The PDK used here is ASAP7 with modified .lib files: the timing, capacitance and power values were changed, while the .lef, .gds and wire RC files are unchanged. All results below are for the modified .lib, and differ from what the original PDK gives.

--- config.mk ---
export PLATFORM = asap7
export DESIGN_NAME = rr_grant_arbiter
export DESIGN_NICKNAME = d
export VERILOG_FILES = /design/src/rtl/arb_pkg.sv /design/src/rtl/rr_pick.sv /design/src/rtl/rr_grant_arbiter.sv
export SDC_FILE = /design/constraint.sdc
export NUM_CORES = 1
export LEC_CHECK = 0
export BUFFER_PORTS_ARGS = -buffer_cell BUFx2_ASAP7_75t_R
export CELL_PAD_IN_SITES_DETAIL_PLACEMENT = 1
export CELL_PAD_IN_SITES_GLOBAL_PLACEMENT = 1
export CORE_ASPECT_RATIO = 2
export CORE_MARGIN = 2.5
export CORE_UTILIZATION = 25
export CORNER = TC
export CTS_BUF_LIST = BUFx4_ASAP7_75t_R
export DETAILED_ROUTE_END_ITERATION = 8
export GPL_TIMING_DRIVEN = 0
export PLACE_DENSITY = 0.59
export SYNTH_ARGS = -nofsm -noshare
export SYNTH_HDL_FRONTEND = slang
export SYNTH_SLANG_ARGS = --single-unit
export TC_NLDM_LIB_FILES = /design/modified/asap7sc7p5t_AO_RVT_TT_nldm_211120.lib /design/modified/asap7sc7p5t_INVBUF_RVT_TT_nldm_220122.lib /design/modified/asap7sc7p5t_OA_RVT_TT_nldm_211120.lib /design/modified/asap7sc7p5t_SIMPLE_RVT_TT_nldm_211120.lib /design/modified/asap7sc7p5t_SEQ_RVT_TT_nldm_220123.lib
--- constraint.sdc ---
# times in ps, capacitances in fF
create_clock -name clk -period 300 [get_ports clk]
set_input_delay 15 -clock clk [delete_from_list [all_inputs] [get_ports clk]]
set_output_delay 15 -clock clk [all_outputs]
set_load 5 [all_outputs]
--- src/rtl/arb_pkg.sv ---
// Shared types and width helpers for the round-robin grant arbiter family.
package arb_pkg;

  typedef enum logic {
    IDLE  = 1'b0,
    GRANT = 1'b1
  } arb_state_t;

  // Bit width needed to hold values 0..v-1; never less than 1.
  function automatic int idx_w(input int v);
    return (v <= 2) ? 1 : $clog2(v);
  endfunction

endpackage

--- src/rtl/rr_pick.sv ---
// Combinational round-robin winner search: rotate by ptr, find the lowest set bit, rotate back.
module rr_pick
  import arb_pkg::*;
#(
  parameter int N = 4
) (
  input  logic [N-1:0]          req,
  input  logic [idx_w(N)-1:0]   ptr,
  output logic [N-1:0]          win,
  output logic [idx_w(N)-1:0]   idx
);

  localparam int PW = idx_w(N);

  logic [2*N-1:0] dbl;
  logic [N-1:0]   rot;
  logic [PW-1:0]  pos;
  logic           found;

  always_comb begin
    dbl   = {req, req};
    rot   = N'(dbl >> ptr);
    pos   = '0;
    found = 1'b0;
    for (int i = 0; i < N; i++) begin
      if (!found && rot[i]) begin
        found = 1'b1;
        pos   = PW'(i);
      end
    end
    // N is a power of two, so the PW-bit add wraps mod N for free.
    idx = pos + ptr;
    win = found ? (N'(1) << idx) : '0;
  end

endmodule

--- src/rtl/rr_grant_arbiter.sv ---
// Round-robin arbiter with registered one-hot grant, forced idle bubble and per-grant hold timer.
module rr_grant_arbiter
  import arb_pkg::*;
#(
  parameter int N        = 4,
  parameter int MAX_HOLD = 15
) (
  input  logic         clk,
  input  logic         rst_n,
  input  logic [N-1:0] req,
  input  logic         done,
  output logic [N-1:0] grant,
  output logic         grant_valid,
  output logic         timeout
);

  localparam int PW = idx_w(N);
  localparam int CW = $clog2(MAX_HOLD + 1);
  localparam logic [CW-1:0] CNT_LAST = CW'(MAX_HOLD - 1);

  arb_state_t    state;
  logic [PW-1:0] ptr;
  logic [CW-1:0] cnt;
  logic [N-1:0]  win;
  logic [PW-1:0] win_idx;

  rr_pick #(.N(N)) u_pick (
    .req (req),
    .ptr (ptr),
    .win (win),
    .idx (win_idx)
  );

  always_ff @(posedge clk or negedge rst_n) begin
    if (!rst_n) begin
      state       <= IDLE;
      grant       <= '0;
      grant_valid <= 1'b0;
      timeout     <= 1'b0;
      ptr         <= '0;
      cnt         <= '0;
    end else begin
      case (state)
        IDLE: begin
          timeout <= 1'b0;
          if (|req) begin
            state       <= GRANT;
            grant       <= win;
            grant_valid <= 1'b1;
            ptr         <= win_idx + PW'(1);
            cnt         <= '0;
          end
        end
        GRANT: begin
          if (done || !(|(req & grant))) begin
            state       <= IDLE;
            grant       <= '0;
            grant_valid <= 1'b0;
          end else if (cnt == CNT_LAST) begin
            state       <= IDLE;
            grant       <= '0;
            grant_valid <= 1'b0;
            timeout     <= 1'b1;
          end else begin
            cnt <= cnt + CW'(1);
          end
        end
        default: begin
          state       <= IDLE;
          grant       <= '0;
          grant_valid <= 1'b0;
          timeout     <= 1'b0;
        end
      endcase
    end
  end

endmodule

--- asap7_excerpts/config.mk ---
# From asap7/config.mk (excerpt)
# The design's config.mk overrides what is set with ?=.
export DONT_USE_CELLS          = *x1p*_ASAP7* *xp*_ASAP7*
export DONT_USE_CELLS          += SDF* ICG*
export IO_PLACER_H             ?= M4
export IO_PLACER_V             ?= M5
export MIN_ROUTING_LAYER       ?= M2
export MIN_CLK_ROUTING_LAYER   ?= M4
export MAX_ROUTING_LAYER       ?= M7
--- asap7_excerpts/tech.lef ---
# From asap7/lef/asap7_tech_1x_201209.lef (excerpt)
LAYER M1
  TYPE ROUTING ;
  DIRECTION VERTICAL ;
  PITCH 0.036 ;
  WIDTH 0.018 ;
END M1
LAYER M2
  TYPE ROUTING ;
  DIRECTION HORIZONTAL ;
  WIDTH 0.018 ;
  PITCH 0.045 0.036 ;
END M2
LAYER M3
  TYPE ROUTING ;
  DIRECTION VERTICAL ;
  PITCH 0.036 ;
  WIDTH 0.018 ;
END M3
LAYER M4
  TYPE ROUTING ;
  DIRECTION HORIZONTAL ;
  PITCH 0.048 ;
  WIDTH 0.024 ;
END M4
LAYER M5
  TYPE ROUTING ;
  DIRECTION VERTICAL ;
  PITCH 0.048 ;
  WIDTH 0.024 ;
END M5
LAYER M6
  TYPE ROUTING ;
  DIRECTION HORIZONTAL ;
  PITCH 0.064 ;
  WIDTH 0.032 ;
END M6
LAYER M7
  TYPE ROUTING ;
  DIRECTION VERTICAL ;
  PITCH 0.064 ;
  WIDTH 0.032 ;
  TYPE ROUTING ;
  DIRECTION VERTICAL ;
END M7
# From asap7/lef/asap7sc7p5t_28_R_1x_220121a.lef (excerpt)
SITE asap7sc7p5t
  CLASS CORE ;
  SIZE 0.054 BY 0.270 ;
END asap7sc7p5t
--- asap7_excerpts/setRC.tcl ---
# From asap7/setRC.tcl (excerpt)
# kohm/um and fF/um, for estimates until the routed wires are extracted.
set_layer_rc -layer M2 -resistance 4.62311E-02 -capacitance 1.84542E-01
set_layer_rc -layer M3 -resistance 3.63251E-02 -capacitance 1.53955E-01
set_layer_rc -layer M4 -resistance 2.03083E-02 -capacitance 1.89434E-01
set_layer_rc -layer M5 -resistance 1.93005E-02 -capacitance 1.71593E-01
set_layer_rc -layer M6 -resistance 1.18619E-02 -capacitance 1.76146E-01
set_layer_rc -layer M7 -resistance 1.25311E-02 -capacitance 1.47030E-01
set_wire_rc -signal -resistance 3.23151E-02 -capacitance 1.73323E-01
set_wire_rc -clock -resistance 5.13971E-02 -capacitance 1.44549E-01
--- asap7_excerpts/modified/cells.lib ---
/* modified .lib: these are not the original PDK's values */
/* Excerpt of the modified library that the flow read. Cells: for some kinds of gate, the type with
   the most total area after synthesis (run 1). It also covers part of the worst setup path after
   synthesis (run 1). Some of that path's arcs have their delay table, with only the index points
   near the path's slews and loads. Of an arc's conditions, only those that set its delay on the
   path are kept. The other tables are samples, cut to their first index points. Units and nominal
   conditions, the same in each file, are given once. Everything else is left out. */
/* /design/modified/asap7sc7p5t_AO_RVT_TT_nldm_211120.lib (modified) */
library (asap7sc7p5t_AO_RVT_TT_nldm_211120) {
  delay_model : table_lookup;
  capacitive_load_unit (1,ff);
  leakage_power_unit : "1pW";
  time_unit : "1ps";
  voltage_unit : "1V";
  nom_voltage : 0.7;
  lu_table_template (delay_template_7x7_x1) {
    variable_1 : input_net_transition;
    variable_2 : total_output_net_capacitance;
  }
  cell (AO21x1_ASAP7_75t_R) {
    area : 0.08748;
    leakage_power () {
      value : 156.52;
    }
    pin (Y) {
      direction : output;
      function : "(A1 * A2) + (B)";
      max_capacitance : 46.08;
    }
    pin (A1) {
      direction : input;
      capacitance : 0.528224;
      rise_capacitance : 0.528224;
      fall_capacitance : 0.520105;
    }
    pin (A2) {
      direction : input;
      capacitance : 0.541519;
      rise_capacitance : 0.541519;
      fall_capacitance : 0.541129;
    }
    pin (B) {
      direction : input;
      capacitance : 0.5422;
      rise_capacitance : 0.536284;
      fall_capacitance : 0.5422;
    }
  }
  cell (AO32x1_ASAP7_75t_R) {
    area : 0.11664;
    pin (Y) {
      direction : output;
      function : "(A1 * A2 * A3) + (B1 * B2)";
      max_capacitance : 46.08;
      timing () {
        related_pin : "A2";
        timing_sense : positive_unate;
        timing_type : combinational;
        when : "(A1 * A3 * B1 * !B2)";
        cell_rise (delay_template_7x7_x1) {
          index_1 ("20, 40");
          index_2 ("0.72, 1.44");
          values ( \
            "24.6066, 28.1375", \
            "28.511, 32.1128" \
          );
        }
      }
    }
    pin (A1) {
      direction : input;
      capacitance : 0.477279;
      rise_capacitance : 0.473585;
      fall_capacitance : 0.477279;
    }
    pin (A2) {
      direction : input;
      capacitance : 0.396028;
      rise_capacitance : 0.396028;
      fall_capacitance : 0.392523;
    }
    pin (A3) {
      direction : input;
      capacitance : 0.442061;
      rise_capacitance : 0.442061;
      fall_capacitance : 0.437998;
    }
    pin (B1) {
      direction : input;
      capacitance : 0.420898;
      rise_capacitance : 0.420898;
      fall_capacitance : 0.420885;
    }
    pin (B2) {
      direction : input;
      capacitance : 0.381076;
      rise_capacitance : 0.381076;
      fall_capacitance : 0.3757;
    }
  }
}
/* /design/modified/asap7sc7p5t_INVBUF_RVT_TT_nldm_220122.lib (modified) */
library (asap7sc7p5t_INVBUF_RVT_TT_nldm_211120) {
  lu_table_template (delay_template_7x7_x1) {
    variable_1 : input_net_transition;
    variable_2 : total_output_net_capacitance;
  }
  power_lut_template (power_template_7x7_x1) {
    variable_1 : input_transition_time;
    variable_2 : total_output_net_capacitance;
  }
  cell (BUFx6f_ASAP7_75t_R) {
    area : 0.1458;
    leakage_power () {
      value : 499.312;
    }
    pin (Y) {
      direction : output;
      function : "A";
      max_capacitance : 184.32;
      timing () {
        related_pin : "A";
        timing_sense : positive_unate;
        timing_type : combinational;
        cell_rise (delay_template_7x7_x1) {
          index_1 ("5, 10, 20");
          index_2 ("2.88, 5.76, 11.52");
          values ( \
            "23.796, 27.7188, 34.6079", \
            "26.6002, 30.515, 37.4139", \
            "31.9553, 35.8542, 42.7244" \
          );
        }
      }
      internal_power () {
        related_pin : "A";
        rise_power (power_template_7x7_x1) {
          index_1 ("5, 10, 20");
          index_2 ("2.88, 5.76");
          values ( \
            "0.500719, 0.523401", \
            "0.490411, 0.511464", \
            "0.475972, 0.493519" \
          );
        }
      }
    }
    pin (A) {
      direction : input;
      capacitance : 1.20287;
      rise_capacitance : 1.20169;
      fall_capacitance : 1.20287;
    }
  }
  cell (INVx1_ASAP7_75t_R) {
    area : 0.04374;
    leakage_power () {
      value : 73.6687;
    }
    pin (Y) {
      direction : output;
      function : "!A";
      max_capacitance : 46.08;
    }
    pin (A) {
      direction : input;
      capacitance : 0.613729;
      rise_capacitance : 0.613729;
      fall_capacitance : 0.613451;
    }
  }
  cell (INVx8_ASAP7_75t_R) {
    area : 0.1458;
    pin (Y) {
      direction : output;
      function : "!A";
      max_capacitance : 368.64;
      timing () {
        related_pin : "A";
        timing_sense : negative_unate;
        timing_type : combinational;
        cell_rise (delay_template_7x7_x1) {
          index_1 ("5, 10, 20, 40");
          index_2 ("5.76, 11.52");
          values ( \
            "9.63595, 13.8591", \
            "12.2028, 16.4035", \
            "16.0557, 21.4871", \
            "21.5203, 28.8196" \
          );
        }
      }
    }
    pin (A) {
      direction : input;
      capacitance : 4.56446;
      rise_capacitance : 4.56446;
      fall_capacitance : 4.56179;
    }
  }
}
/* /design/modified/asap7sc7p5t_OA_RVT_TT_nldm_211120.lib (modified) */
library (asap7sc7p5t_OA_RVT_TT_nldm_211120) {
  lu_table_template (delay_template_7x7_x1) {
    variable_1 : input_net_transition;
    variable_2 : total_output_net_capacitance;
  }
  power_lut_template (power_template_7x7_x1) {
    variable_1 : input_transition_time;
    variable_2 : total_output_net_capacitance;
  }
  cell (OA21x2_ASAP7_75t_R) {
    area : 0.10206;
    leakage_power () {
      value : 369.87;
    }
    pin (Y) {
      direction : output;
      function : "(A1 * B) + (A2 * B)";
      max_capacitance : 92.16;
      timing () {
        related_pin : "A1";
        timing_sense : positive_unate;
        timing_type : combinational;
        cell_rise (delay_template_7x7_x1) {
          index_1 ("5, 10, 20");
          index_2 ("1.44, 2.88");
          values ( \
            "20.8246, 24.4656", \
            "22.3261, 25.9646", \
            "25.5943, 29.1776" \
          );
        }
      }
      internal_power () {
        related_pin : "B";
        when : "(!A1 * A2)";
        rise_power (power_template_7x7_x1) {
          index_1 ("5, 10, 20");
          index_2 ("1.44, 2.88, 5.76");
          values ( \
            "0.106412, 0.111554, 0.116771", \
            "0.104143, 0.109131, 0.114481", \
            "0.10158, 0.103888, 0.1097" \
          );
        }
      }
    }
    pin (A1) {
      direction : input;
      capacitance : 0.416013;
      rise_capacitance : 0.410359;
      fall_capacitance : 0.416013;
    }
    pin (A2) {
      direction : input;
      capacitance : 0.438668;
      rise_capacitance : 0.437943;
      fall_capacitance : 0.438668;
    }
    pin (B) {
      direction : input;
      capacitance : 0.42949;
      rise_capacitance : 0.42949;
      fall_capacitance : 0.423833;
    }
  }
}
/* /design/modified/asap7sc7p5t_SIMPLE_RVT_TT_nldm_211120.lib (modified) */
library (asap7sc7p5t_SIMPLE_RVT_TT_nldm_211120) {
  lu_table_template (delay_template_7x7_x1) {
    variable_1 : input_net_transition;
    variable_2 : total_output_net_capacitance;
  }
  cell (AND2x2_ASAP7_75t_R) {
    area : 0.08748;
    leakage_power () {
      value : 176.747;
    }
    pin (Y) {
      direction : output;
      function : "(A * B)";
      max_capacitance : 92.16;
    }
    pin (A) {
      direction : input;
      capacitance : 0.468826;
      rise_capacitance : 0.468826;
      fall_capacitance : 0.456;
    }
    pin (B) {
      direction : input;
      capacitance : 0.510532;
      rise_capacitance : 0.510244;
      fall_capacitance : 0.510532;
    }
  }
  cell (AND2x4_ASAP7_75t_R) {
    area : 0.1458;
    pin (Y) {
      direction : output;
      function : "(A * B)";
      max_capacitance : 184.32;
      timing () {
        related_pin : "A";
        timing_sense : positive_unate;
        timing_type : combinational;
        cell_fall (delay_template_7x7_x1) {
          index_1 ("10, 20, 40");
          index_2 ("2.88, 5.76");
          values ( \
            "26.7189, 30.6408", \
            "31.4317, 35.3757", \
            "39.9359, 43.877" \
          );
        }
      }
    }
    pin (A) {
      direction : input;
      capacitance : 0.992135;
      rise_capacitance : 0.992135;
      fall_capacitance : 0.970136;
    }
    pin (B) {
      direction : input;
      capacitance : 0.956824;
      rise_capacitance : 0.955886;
      fall_capacitance : 0.956824;
    }
  }
  cell (NAND2x1_ASAP7_75t_R) {
    area : 0.08748;
    leakage_power () {
      value : 125.905;
    }
    pin (Y) {
      direction : output;
      function : "(!A) + (!B)";
      max_capacitance : 46.08;
      timing () {
        related_pin : "A";
        timing_sense : negative_unate;
        timing_type : combinational;
        cell_rise (delay_template_7x7_x1) {
          index_1 ("5, 10, 20");
          index_2 ("0.72, 1.44");
          values ( \
            "15.2543, 19.6117", \
            "17.776, 22.2764", \
            "23.1535, 27.5691" \
          );
        }
      }
    }
    pin (A) {
      direction : input;
      capacitance : 0.871361;
      rise_capacitance : 0.871361;
      fall_capacitance : 0.839494;
    }
    pin (B) {
      direction : input;
      capacitance : 0.871491;
      rise_capacitance : 0.870182;
      fall_capacitance : 0.871491;
    }
  }
  cell (NOR2x1_ASAP7_75t_R) {
    area : 0.08748;
    leakage_power () {
      value : 146.072;
    }
    pin (Y) {
      direction : output;
      function : "(!A * !B)";
      max_capacitance : 46.08;
    }
    pin (A) {
      direction : input;
      capacitance : 0.86117;
      rise_capacitance : 0.828819;
      fall_capacitance : 0.86117;
    }
    pin (B) {
      direction : input;
      capacitance : 0.874775;
      rise_capacitance : 0.874775;
      fall_capacitance : 0.872651;
    }
  }
  cell (NOR2x2_ASAP7_75t_R) {
    area : 0.1458;
    pin (Y) {
      direction : output;
      function : "(!A * !B)";
      max_capacitance : 92.16;
      timing () {
        related_pin : "A";
        timing_sense : negative_unate;
        timing_type : combinational;
        cell_fall (delay_template_7x7_x1) {
          index_1 ("20, 40");
          index_2 ("1.44, 2.88");
          values ( \
            "21.4667, 25.9531", \
            "28.5237, 34.6183" \
          );
        }
      }
    }
    pin (A) {
      direction : input;
      capacitance : 1.66048;
      rise_capacitance : 1.60187;
      fall_capacitance : 1.66048;
    }
    pin (B) {
      direction : input;
      capacitance : 1.76371;
      rise_capacitance : 1.76371;
      fall_capacitance : 1.75743;
    }
  }
  cell (OR4x1_ASAP7_75t_R) {
    area : 0.10206;
    leakage_power () {
      value : 127.911;
    }
    pin (Y) {
      direction : output;
      function : "(A) + (B) + (C) + (D)";
      max_capacitance : 46.08;
      timing () {
        related_pin : "A";
        timing_sense : positive_unate;
        timing_type : combinational;
        cell_rise (delay_template_7x7_x1) {
          index_1 ("5, 10, 20");
          index_2 ("0.72, 1.44");
          values ( \
            "12.5517, 15.4028", \
            "14.128, 16.9656", \
            "16.8389, 19.6781" \
          );
        }
      }
    }
    pin (A) {
      direction : input;
      capacitance : 0.524634;
      rise_capacitance : 0.524634;
      fall_capacitance : 0.521398;
    }
    pin (B) {
      direction : input;
      capacitance : 0.485632;
      rise_capacitance : 0.476145;
      fall_capacitance : 0.485632;
    }
    pin (C) {
      direction : input;
      capacitance : 0.482044;
      rise_capacitance : 0.472586;
      fall_capacitance : 0.482044;
    }
    pin (D) {
      direction : input;
      capacitance : 0.499164;
      rise_capacitance : 0.488217;
      fall_capacitance : 0.499164;
    }
  }
  cell (TIEHIx1_ASAP7_75t_R) {
    area : 0.04374;
    leakage_power () {
      value : 1.26264;
    }
    pin (H) {
      direction : output;
      function : "1";
    }
  }
  cell (XNOR2x1_ASAP7_75t_R) {
    area : 0.17496;
    leakage_power () {
      value : 541.371;
    }
    pin (Y) {
      direction : output;
      function : "(A * B) + (!A * !B)";
      max_capacitance : 46.08;
      timing () {
        related_pin : "B";
        timing_sense : negative_unate;
        timing_type : combinational;
        when : "!A";
        cell_rise (delay_template_7x7_x1) {
          index_1 ("5, 10, 20");
          index_2 ("0.72, 1.44, 2.88");
          values ( \
            "9.01054, 11.6031, 16.6524", \
            "10.2375, 12.8412, 17.9115", \
            "12.4361, 15.2178, 20.2859" \
          );
        }
      }
    }
    pin (A) {
      direction : input;
      capacitance : 1.44358;
      rise_capacitance : 1.41204;
      fall_capacitance : 1.44358;
    }
    pin (B) {
      direction : input;
      capacitance : 1.44053;
      rise_capacitance : 1.43017;
      fall_capacitance : 1.44053;
    }
  }
}
/* /design/modified/asap7sc7p5t_SEQ_RVT_TT_nldm_220123.lib (modified) */
library (asap7sc7p5t_SEQ_RVT_TT_nldm_220123) {
  lu_table_template (delay_template_7x7) {
    variable_1 : input_net_transition;
    variable_2 : total_output_net_capacitance;
  }
  power_lut_template (passive_power_template_7x1) {
    variable_1 : input_transition_time;
  }
  cell (DFFASRHQNx1_ASAP7_75t_R) {
    area : 0.37908;
    leakage_power () {
      value : 450.146;
    }
    pin (QN) {
      direction : output;
      function : "IQN";
      max_capacitance : 46.08;
      timing () {
        related_pin : "CLK";
        timing_sense : non_unate;
        timing_type : rising_edge;
        cell_fall (delay_template_7x7) {
          index_1 ("5, 10, 20");
          index_2 ("0.72, 1.44, 2.88, 5.76");
          values ( \
            "63.8259, 70.9223, 82.0036, 98.3873", \
            "65.9139, 73.0266, 84.1134, 100.497", \
            "70.0099, 77.1246, 88.2136, 104.6" \
          );
        }
      }
    }
    pin (CLK) {
      direction : input;
      capacitance : 0.356432;
      rise_capacitance : 0.356432;
      fall_capacitance : 0.355044;
      internal_power () {
        when : "(!D * !RESETN * !SETN * !QN)";
        rise_power (passive_power_template_7x1) {
          index_1 ("5, 10, 20");
          values ( \
            "0.261674, 0.258826, 0.254043" \
          );
        }
      }
    }
    pin (D) {
      direction : input;
      capacitance : 0.432493;
      rise_capacitance : 0.432493;
      fall_capacitance : 0.430241;
    }
    pin (RESETN) {
      direction : input;
      capacitance : 0.569638;
      rise_capacitance : 0.569638;
      fall_capacitance : 0.567739;
    }
    pin (SETN) {
      direction : input;
      capacitance : 0.831176;
      rise_capacitance : 0.829475;
      fall_capacitance : 0.831176;
    }
    ff (IQN,IQNN) {
      clear : "!SETN";
      clocked_on : "CLK";
      next_state : "!D";
      preset : "!RESETN";
    }
  }
}
(results with the modified .lib)
# ---- Use of the excerpt's cells after synthesis (run 1)
# cell count total_area_um2
set synth_cell_usage {}
lappend synth_cell_usage {DFFASRHQNx1 13 4.928}
lappend synth_cell_usage {BUFx6f 6 0.875}
lappend synth_cell_usage {OA21x2 6 0.612}
lappend synth_cell_usage {INVx1 13 0.569}
lappend synth_cell_usage {AO21x1 6 0.525}
lappend synth_cell_usage {NAND2x1 6 0.525}
lappend synth_cell_usage {AND2x2 5 0.437}
lappend synth_cell_usage {NOR2x1 5 0.437}
lappend synth_cell_usage {OR4x1 3 0.306}
lappend synth_cell_usage {AO32x1 2 0.233}
lappend synth_cell_usage {XNOR2x1 1 0.175}
lappend synth_cell_usage {AND2x4 1 0.146}
lappend synth_cell_usage {INVx8 1 0.146}
lappend synth_cell_usage {NOR2x2 1 0.146}
lappend synth_cell_usage {TIEHIx1 1 0.044}
lappend synth_cell_usage {{other types (17)} 35 4.257}
lappend synth_cell_usage {{all cells} 105 14.361}

# ---- Cell delays on the worst setup path before layout (run 1)
# Ideal clock, no wire load.
dict set report synth_path_start {
  path_kind {register to register}
  launch_clk_at_ps 0.0
}
# cell pins edges in_slew_ps load_cap_fF cell_delay_ps out_arrival_ps
set synth_arcs {}
lappend synth_arcs {DFFASRHQNx1 {CLK -> QN} {rise -> fall} 0.0 2.34 75.8 75.8}
lappend synth_arcs {BUFx12f {A -> Y} {fall -> fall} 41.8 9.78 48.1 123.8}
lappend synth_arcs {INVx8 {A -> Y} {fall -> rise} 19.9 4.52 14.8 138.6}
lappend synth_arcs {AND4x2 {B -> Y} {rise -> rise} 15.8 1.60 47.2 185.9}
lappend synth_arcs {NOR2x2 {A -> Y} {rise -> fall} 22.3 1.81 23.5 209.3}
lappend synth_arcs {AND2x4 {A -> Y} {fall -> fall} 23.2 3.35 33.4 242.8}
lappend synth_arcs {XNOR2x1 {B -> Y} {fall -> rise} 13.6 1.71 14.6 257.4}
lappend synth_arcs {AO32x1 {A2 -> Y} {rise -> rise} 20.6 1.20 27.1 284.5}
lappend synth_arcs {BUFx6f {A -> Y} {rise -> rise} 17.2 0.43 27.1 311.6}
dict set report synth_path_end {
  t_arrival_ps 311.6
  required_time_ps 277.1
  slack_ps -34.5
}

(results with the modified .lib)
==> results of run 1 <==
-- path summary, 6_finish.rpt --
kind	end	cells after the start	slack, ps
max	grant[0]	7	-34
min	ptr[0]	4	10
max reg2reg	grant[0]	7	-34
min reg2reg	timeout	1	69
max in group asynchronous	timeout	4	252
min in group asynchronous	cnt[2]	4	22
-- registers in the layout (all words and copies together) (netlist names) --
name / count
ptr: 2
cnt: 4
grant_valid: 1
timeout: 1
grant: 4
state: 1
-- tightest hold or removal path, stage by stage --
cell	delay, ps
BUFx6f_ASAP7_75t_R	24
OR3x1_ASAP7_75t_R	20
AND2x2_ASAP7_75t_R	37
AOI21x1_ASAP7_75t_R	13
-- report_power, final --
part / internal, mW / total [mW] / switching, mW
combinational: 0.0819 / 0.181 / 0.0988
clock: 0.0236 / 0.0377 / 0.0141
sequential: 0.0612 / 0.0720 / 0.0108
-- through the flow --
step	area (um2)	setup slack [ps]	hold WS (ps)	std cells	utilization, %
3_5_place_dp	17.8	-45.6	30.7	202	32.7
6_report	19.0	-34.2	10.5	218	35.0
2_1_floorplan	14.9	-31.0	-10.8	117	-
4_1_cts	18.7	-35.2	8.53	215	34.5
3_3_place_gp	17.8	-44.3	29.6	202	32.7
5_1_grt	19.0	-39.8	12.4	218	35.0
-- layer usage --
layer	up-vias	wire [um]	part of all wire (%)	track usage, %
M6	0	0	0	0
M4	4	23	7.1	1.24
M3	23	194	60	6.04
M7	-	0	0	0
M1	419	-	-	-
M2	583	106	33	3.95
M5	0	2	0.61	0.440
-- kinds of logic after synthesis --
kind of cell / Yosys count / synth area share (%)
buffers and inverters: 25 / 15.1
other: 1 / 0.305
DFF: 13 / 34.3
and+or+nand+nor: 37 / 25.1
xor gates and xnor gates: 1 / 1.22
AOI/OAI and AO/OA: 28 / 24.0
-- area by class of cell --
type / instances / area, um2
Timing Repair Buffer: 23 / 1.78
Clock buffer: 4 / 0.408
Buffer: 7 / 0.991
Sequential cell: 13 / 4.93
Inverter: 16 / 0.919
Fill cell: 327 / 35.3
Tap cell: 76 / 2.22
Tie cell: 13 / 0.569
Multi-Input combinational cell: 66 / 7.22
-- what timing repair did --
action,4_1_cts,5_1_grt
gates resized for setup,0,2
endpoints found under the setup margin,7,7
pin swaps,9,2
hold endpoints to repair,20,0
setup buffers,4,3
hold buffers,7,0
-- synth_stat cells --
| master | count | area (um2) |
|---|---|---|
| AND2x2_ASAP7_75t_R | 5 | 0.437 |
| AND2x4_ASAP7_75t_R | 1 | 0.146 |
| AND3x1_ASAP7_75t_R | 2 | 0.175 |
| AND4x1_ASAP7_75t_R | 4 | 0.408 |
| AND4x2_ASAP7_75t_R | 3 | 0.350 |
| AO211x2_ASAP7_75t_R | 2 | 0.467 |
| AO21x1_ASAP7_75t_R | 6 | 0.525 |
| AO221x1_ASAP7_75t_R | 1 | 0.146 |
| AO32x1_ASAP7_75t_R | 2 | 0.233 |
| AOI21x1_ASAP7_75t_R | 3 | 0.350 |
| AOI221x1_ASAP7_75t_R | 1 | 0.204 |
| AOI22x1_ASAP7_75t_R | 2 | 0.292 |
| BUFx12f_ASAP7_75t_R | 1 | 0.262 |
| BUFx2_ASAP7_75t_R | 2 | 0.146 |
| BUFx6f_ASAP7_75t_R | 6 | 0.875 |
| DFFASRHQNx1_ASAP7_75t_R | 13 | 4.93 |
| INVx1_ASAP7_75t_R | 13 | 0.569 |
| INVx4_ASAP7_75t_R | 2 | 0.175 |
| INVx8_ASAP7_75t_R | 1 | 0.146 |
| NAND2x1_ASAP7_75t_R | 6 | 0.525 |
| NOR2x1_ASAP7_75t_R | 5 | 0.437 |
| NOR2x2_ASAP7_75t_R | 1 | 0.146 |
| OA21x2_ASAP7_75t_R | 6 | 0.612 |
| OA22x2_ASAP7_75t_R | 1 | 0.146 |
| OAI21x1_ASAP7_75t_R | 4 | 0.467 |
| OR2x2_ASAP7_75t_R | 2 | 0.175 |
| OR3x1_ASAP7_75t_R | 3 | 0.262 |
| OR4x1_ASAP7_75t_R | 3 | 0.306 |
| OR4x2_ASAP7_75t_R | 1 | 0.117 |
| OR5x1_ASAP7_75t_R | 1 | 0.117 |
| TIEHIx1_ASAP7_75t_R | 1 | 0.0437 |
| XNOR2x1_ASAP7_75t_R | 1 | 0.175 |
==> flow_summary_export.csv, run 1 <==
group,metric,value,unit
run_status,outcome,"finished with violations",
run_status,violated_checks,"setup timing",
route,detail_route.wirelength,326,um
floorplan,placeableCoreArea,54.3,um2
route,antenna_violating_nets_post_route,0,
cts,tritoncts_clock_tree,"built",
cts,cts-root-to-sink-buffers,2,
timing,postLayoutSetupSlackWorst,-34.2,ps
timing,worst_slew_pin_slew,77.4,ps
timing,slew_viol_final,0,
pwr,p_leak,19.4,nW
global_routing,grt_max_degree,14,
floorplan,die_ar,163,um2
cells_and_area,most_common_cell_after_layout_fill_and_taps_aside,"BUFx2_ASAP7_75t_R",
setup_path,r2r-start,"ptr[0]",
setup_path,startpoint_type,"flip-flop",
timing,setup_viol,6,
cells_and_area,area_delta_synth_final,32.5,%
synth,yosysWarningCount,1,
setup_path,cpMaxStageDelayCell,"DFFASRHQNx1_ASAP7_75t_R",
setup_path,crit_chain,"BUFx12f -> INVx8 -> OR4x1 -> AND4x1 -> AND2x4 -> AND4x2 -> AO211x2",
route,post-route-drc-count,0,
synth,synth.distinct_cells,32,
route,detail_route.iter0.violations,5,
timing,final.period_utilization,111,%
route,post_drt_wl_per_cell,1.50,um
flow_run,drv_cap,0,
setup_path,crit_path_end_kind,"flip-flop",
global_routing,grt_pass1_vias,1084,
cts,num_cts_buffers,3,
timing,slew_headroom,75.8,%
setup_path,critPathLaunch,"ptr[0]",
pwr,powerDensity,15300,nW/um2
floorplan,io_pins,13,
setup_path,cp.required,363,ps
min_path,holdCritPathClass,"input port to flip-flop",
cells_and_area,antenna_cells,0,
pwr,total_power,0.290,mW
timing,finClkSkew,3.57,ps
setup_path,critical-path-max-stage-delay,86,ps
timing,fin_tns_setup,-94.0,ps
cells_and_area,drive_gt1_share,43.0,%
placement,io_buffer_count,9,
global_routing,grt_overflow,0,
floorplan,core.rowCount,38,
synth,syn-mean-instance-area,0.137,um2
placement,detailedPlacementHpwl,272,um
min_path,hp-start,"req[3]",
placement,gpl.final_weighted_congestion,0.498,
floorplan,fp.dieH,15.7,um
setup_path,worstPathBufferInverterCount,2,
timing,final_hold_fails,0,
floorplan,initial_core_util,26.4,%
synth,synthesis.instances,105,
synth,synth.cell_area,14.4,um2
pwr,largest_voltage_drop_on_the_vdd_net,4840,uV
cts,clk_root_buffer_cell,"BUFx4_ASAP7_75t_R",
route,num_vias,1029,
setup_path,path_class,"flip-flop to flip-flop",
cells_and_area,final_nets,150,
cts,clk-insertion-delay-late,81,ps
cts,htree_num_levels,1,
synth,synth.ff_latch_count,13,
global_routing,globalRouteTotalUtil,2.45,%
route,firstDrtPassIters,3,
setup_path,critical_path.max_fanout,5,
cells_and_area,mostFrequentLayoutCells,"18 x BUFx2_ASAP7_75t_R, 13 x DFFASRHQNx1_ASAP7_75t_R, 13 x TIEHIx1_ASAP7_75t_R",
timing,fmax,2990,MHz
global_routing,grt_first_pass_wirelength,523,um
cts,cts.sink_count,13,
cts,cts.reportedPaths.clkPinSlew,24,ps
floorplan,fp.dieW,10.4,um
route,routed_via_density,4.72,
timing,setup_repair_after_global_routing_missed_its_margin,"true",
synth,synth_sequential_area_ratio,34.3,%
timing,period_needed,334,ps
setup_path,worst-endpoint-arrival,397,ps
setup_path,path_delay_family,"simple AND/OR/NAND/NOR gates",
Power figures use the tool's default switching activity.
==> run 2, diff against run 1 <==
- SYNTH_HIERARCHICAL: unset -> 1
- SYNTH_MINIMUM_KEEP_SIZE: unset -> 0
(results with the modified .lib)
==> flow_summary_export.csv, run 2 <==
group,metric,value,unit
min_path,hp-start,"req[0]",
placement,detailedPlacementHpwl,270,um
global_routing,grt_overflow,0,
synth,synth_top_flop_cell,"DFFASRHQNx1_ASAP7_75t_R",
timing,slew_viol_final,0,
setup_path,startpoint_type,"flip-flop",
cells_and_area,mostFrequentLayoutCells,"19 x BUFx2_ASAP7_75t_R, 13 x DFFASRHQNx1_ASAP7_75t_R, 13 x TIEHIx1_ASAP7_75t_R",
setup_path,path_class,"flip-flop to flip-flop",
cells_and_area,biggestRegsByFlops,"cnt x4, grant x4, ptr x2",
cells_and_area,drive_gt1_share,47.3,%
min_path,holdCritPathClass,"input port to flip-flop",
pwr,powerDensity,14700,nW/um2
cts,clk-insertion-delay-late,81,ps
route,num_vias,1047,
timing,postLayoutSetupSlackWorst,10.0,ps
global_routing,grt_first_pass_wirelength,538,um
min_path,depth_of_the_worst_hold_timing_path,3,
synth,synth_top_area_cell,"DFFASRHQNx1_ASAP7_75t_R",
cts,num_cts_buffers,3,
timing,final.period_utilization,96.7,%
cts,cts.reportedPaths.clkPinSlew,25,ps
cells_and_area,finish.utilization,34.4,%
floorplan,io_pins,13,
cells_and_area,area_delta_synth_final,33.3,%
synth,synth_sequential_area_ratio,33.9,%
cells_and_area,most_common_cell_after_layout_fill_and_taps_aside,"BUFx2_ASAP7_75t_R",
setup_path,cpMaxStageDelayCell,"DFFASRHQNx1_ASAP7_75t_R",
timing,fmax,3450,MHz
pwr,p_leak,20.1,nW
placement,postPlaceCellArea,18.3,um2
cells_and_area,final_cell_count_without_fillers,224,
timing,slew_headroom,76.1,%
synth,ys_async_sr_fraction,100,%
route,wl_m4,19,um
synth,synth.top_cells.by_area,"DFFASRHQNx1_ASAP7_75t_R 34%, BUFx6f_ASAP7_75t_R 11%, OA21x2_ASAP7_75t_R 4.9%",
cts,clk_root_buffer_cell,"BUFx4_ASAP7_75t_R",
setup_path,critical-path-max-stage-delay,77,ps
route,maxUsedRoutingLayer,"M5",
flow_run,drv_cap,0,
route,m3_length,193,um
timing,period_needed,290,ps
run_status,outcome,"finished clean",
synth,yosys.area.top_type_share,33.9,%
setup_path,r2r-start,"ptr[1]",
global_routing,grt_max_degree,14,
cells_and_area,final_nets,154,
synth,yosysWarningCount,33,
placement,preCtsSetupSlack,-45.3,ps
synth,synthMostInstantiatedCell,"DFFASRHQNx1_ASAP7_75t_R",
setup_path,path_common_cell,"OA21x2_ASAP7_75t_R",
cells_and_area,fillerInstances,351,
timing,worst_slew_pin_slew,76.6,ps
synth,synth.cell_area,14.6,um2
floorplan,core.rowCount,39,
timing,fin_tns_setup,0,ps
placement,dp_cells,211,
cts,cts.sink_count,13,
synth,synth.distinct_cells,31,
floorplan,fp.dieH,15.8,um
synth,leading_cell_types_by_count_after_synthesis,"13 x DFFASRHQNx1_ASAP7_75t_R, 12 x INVx1_ASAP7_75t_R, 11 x BUFx6f_ASAP7_75t_R, 8 x NOR2x1_ASAP7_75t_R, 7 x OA21x2_ASAP7_75t_R",
timing,final_hold_fails,0,
route,detail_route.iter0.violations,21,
synth,syn-mean-instance-area,0.133,um2
route,post_drt_wl_per_cell,1.46,um
global_routing,grt_pass1_vias,1126,
min_path,timing.hold.worst_endpoint,"grant[2]",
setup_path,cp.required,365,ps
route,post-route-drc-count,0,
floorplan,initial_core_util,25.8,%
timing,setup_repair_after_global_routing_missed_its_margin,"true",
setup_path,reg2reg_depth,8,
cells_and_area,antenna_cells,0,
synth,synthesis.instances,109,
cts,tritoncts_clock_tree,"built",
cts,htree_num_levels,1,
setup_path,worst_r2r_endpoint,"ptr[1]",
timing,finClkSkew,2.55,ps
setup_path,crit_chain,"INVx2 -> BUFx6f -> AO21x1 -> OA21x2 -> OA21x2 -> XNOR2x2 -> NAND2x1 -> OA21x2",
setup_path,regToRegSetupSlack,10,ps
route,detail_route.wirelength.m2,106,um
placement,gpl.final_weighted_congestion,0.455,
cts,cts-root-to-sink-buffers,2,
route,firstDrtPassIters,2,
cells_and_area,final_area,19.4,um2
route,antenna_violating_nets_post_route,0,
setup_path,crit_path_end_kind,"flip-flop",
setup_path,critical_path.max_fanout,8,
setup_path,worst-endpoint-arrival,355,ps
pwr,largest_voltage_drop_on_the_vdd_net,5400,uV
route,detail_route.wirelength,327,um
floorplan,die_ar,164,um2
placement,io_buffer_count,12,
global_routing,globalRouteTotalUtil,2.53,%
synth,synth.ff_latch_count,13,
timing,setup_viol,0,
route,routed_via_density,4.67,
floorplan,placeableCoreArea,56.3,um2
floorplan,fp.dieW,10.4,um
-- run 2: timing repair --
| action | 4_1_cts | 5_1_grt |
|---|---|---|
| hold buffers | 5 | 0 |
| setup buffers | 9 | 0 |
| setup endpoints to repair | 10 | 6 |
| endpoints found under the hold margin | 14 | 0 |
| resized for setup | 2 | 3 |
| cloned | 0 | 0 |
| pin swaps | 1 | 1 |
-- run 2: cell families after synthesis --
family	after synthesis	synth area share [%]
other	1	0.301
buffers and inverters	34	20.7
XOR/XNOR	1	1.10
AND/OR/NAND/NOR	24	15.3
AO/OA/AOI/OAI	36	28.7
flip-flops	13	33.9
-- run 2: where the power goes --
| group | leakage, nW | switching [mW] | total [mW] | internal, mW |
|---|---|---|---|---|
| logic | 16.3 | 0.0921 | 0.177 | 0.0846 |
| clock network | 0.583 | 0.0144 | 0.0380 | 0.0236 |
| registers | 3.19 | 0.00979 | 0.0706 | 0.0608 |
-- run 2: metrics by stage --
stage / power [mW] / hold slack, ps
after floorplan: 0.211 / -10.8
after global placement: 0.235 / 29.7
after detailed placement: 0.238 / 30.4
after CTS: 0.283 / 8.71
after global routing: 0.299 / 11.5
final: 0.285 / 9.30
-- run 2: final cells by class --
| cell class | count | area (um2) | area share, % |
|---|---|---|---|
| inverters | 18 | 1.05 | 5.41 |
| well taps | 78 | 2.27 | 11.7 |
| plain buffers | 11 | 1.34 | 6.92 |
| clock buffers | 4 | 0.408 | 2.11 |
| tie cells | 13 | 0.569 | 2.93 |
| flip-flops and latches | 13 | 4.93 | 25.4 |
| multi-input cells | 61 | 6.74 | 34.7 |
| repair buffers | 26 | 2.08 | 10.8 |
-- run 2: worst max-delay path, delay by kind of cell (launching register included) --
kind                      cells  cell delay, ps
AOI/OAI and AO/OA             4              87
xor gates and xnor gates      1              32
buffers and inverters         2              63
DFF                           1              77
and+or+nand+nor               1              14
-- run 2: worst max-delay path by stage --
| stage | slack [ps] | endpoint | depth (start not counted) | start |
|---|---|---|---|---|
| global placement | -42 | ptr[1] | 10 | ptr[1] |
| detailed placement | -45 | ptr[1] | 10 | ptr[1] |
| CTS | 3 | grant[0] | 8 | ptr[1] |
| finish | 10 | ptr[1] | 8 | ptr[1] |
| global route | -0.8 | grant[0] | 8 | ptr[1] |
| floorplan | -24 | ptr[1] | 10 | ptr[1] |
-- run 2: routing by layer --
metal  up-vias  global-route usage [%]
M3          18                    6.12
M2         599                    4.13
M4           9                    1.11
M1         421                       -
M7           -                       0
M6           0                       0
M5           0                   0.729
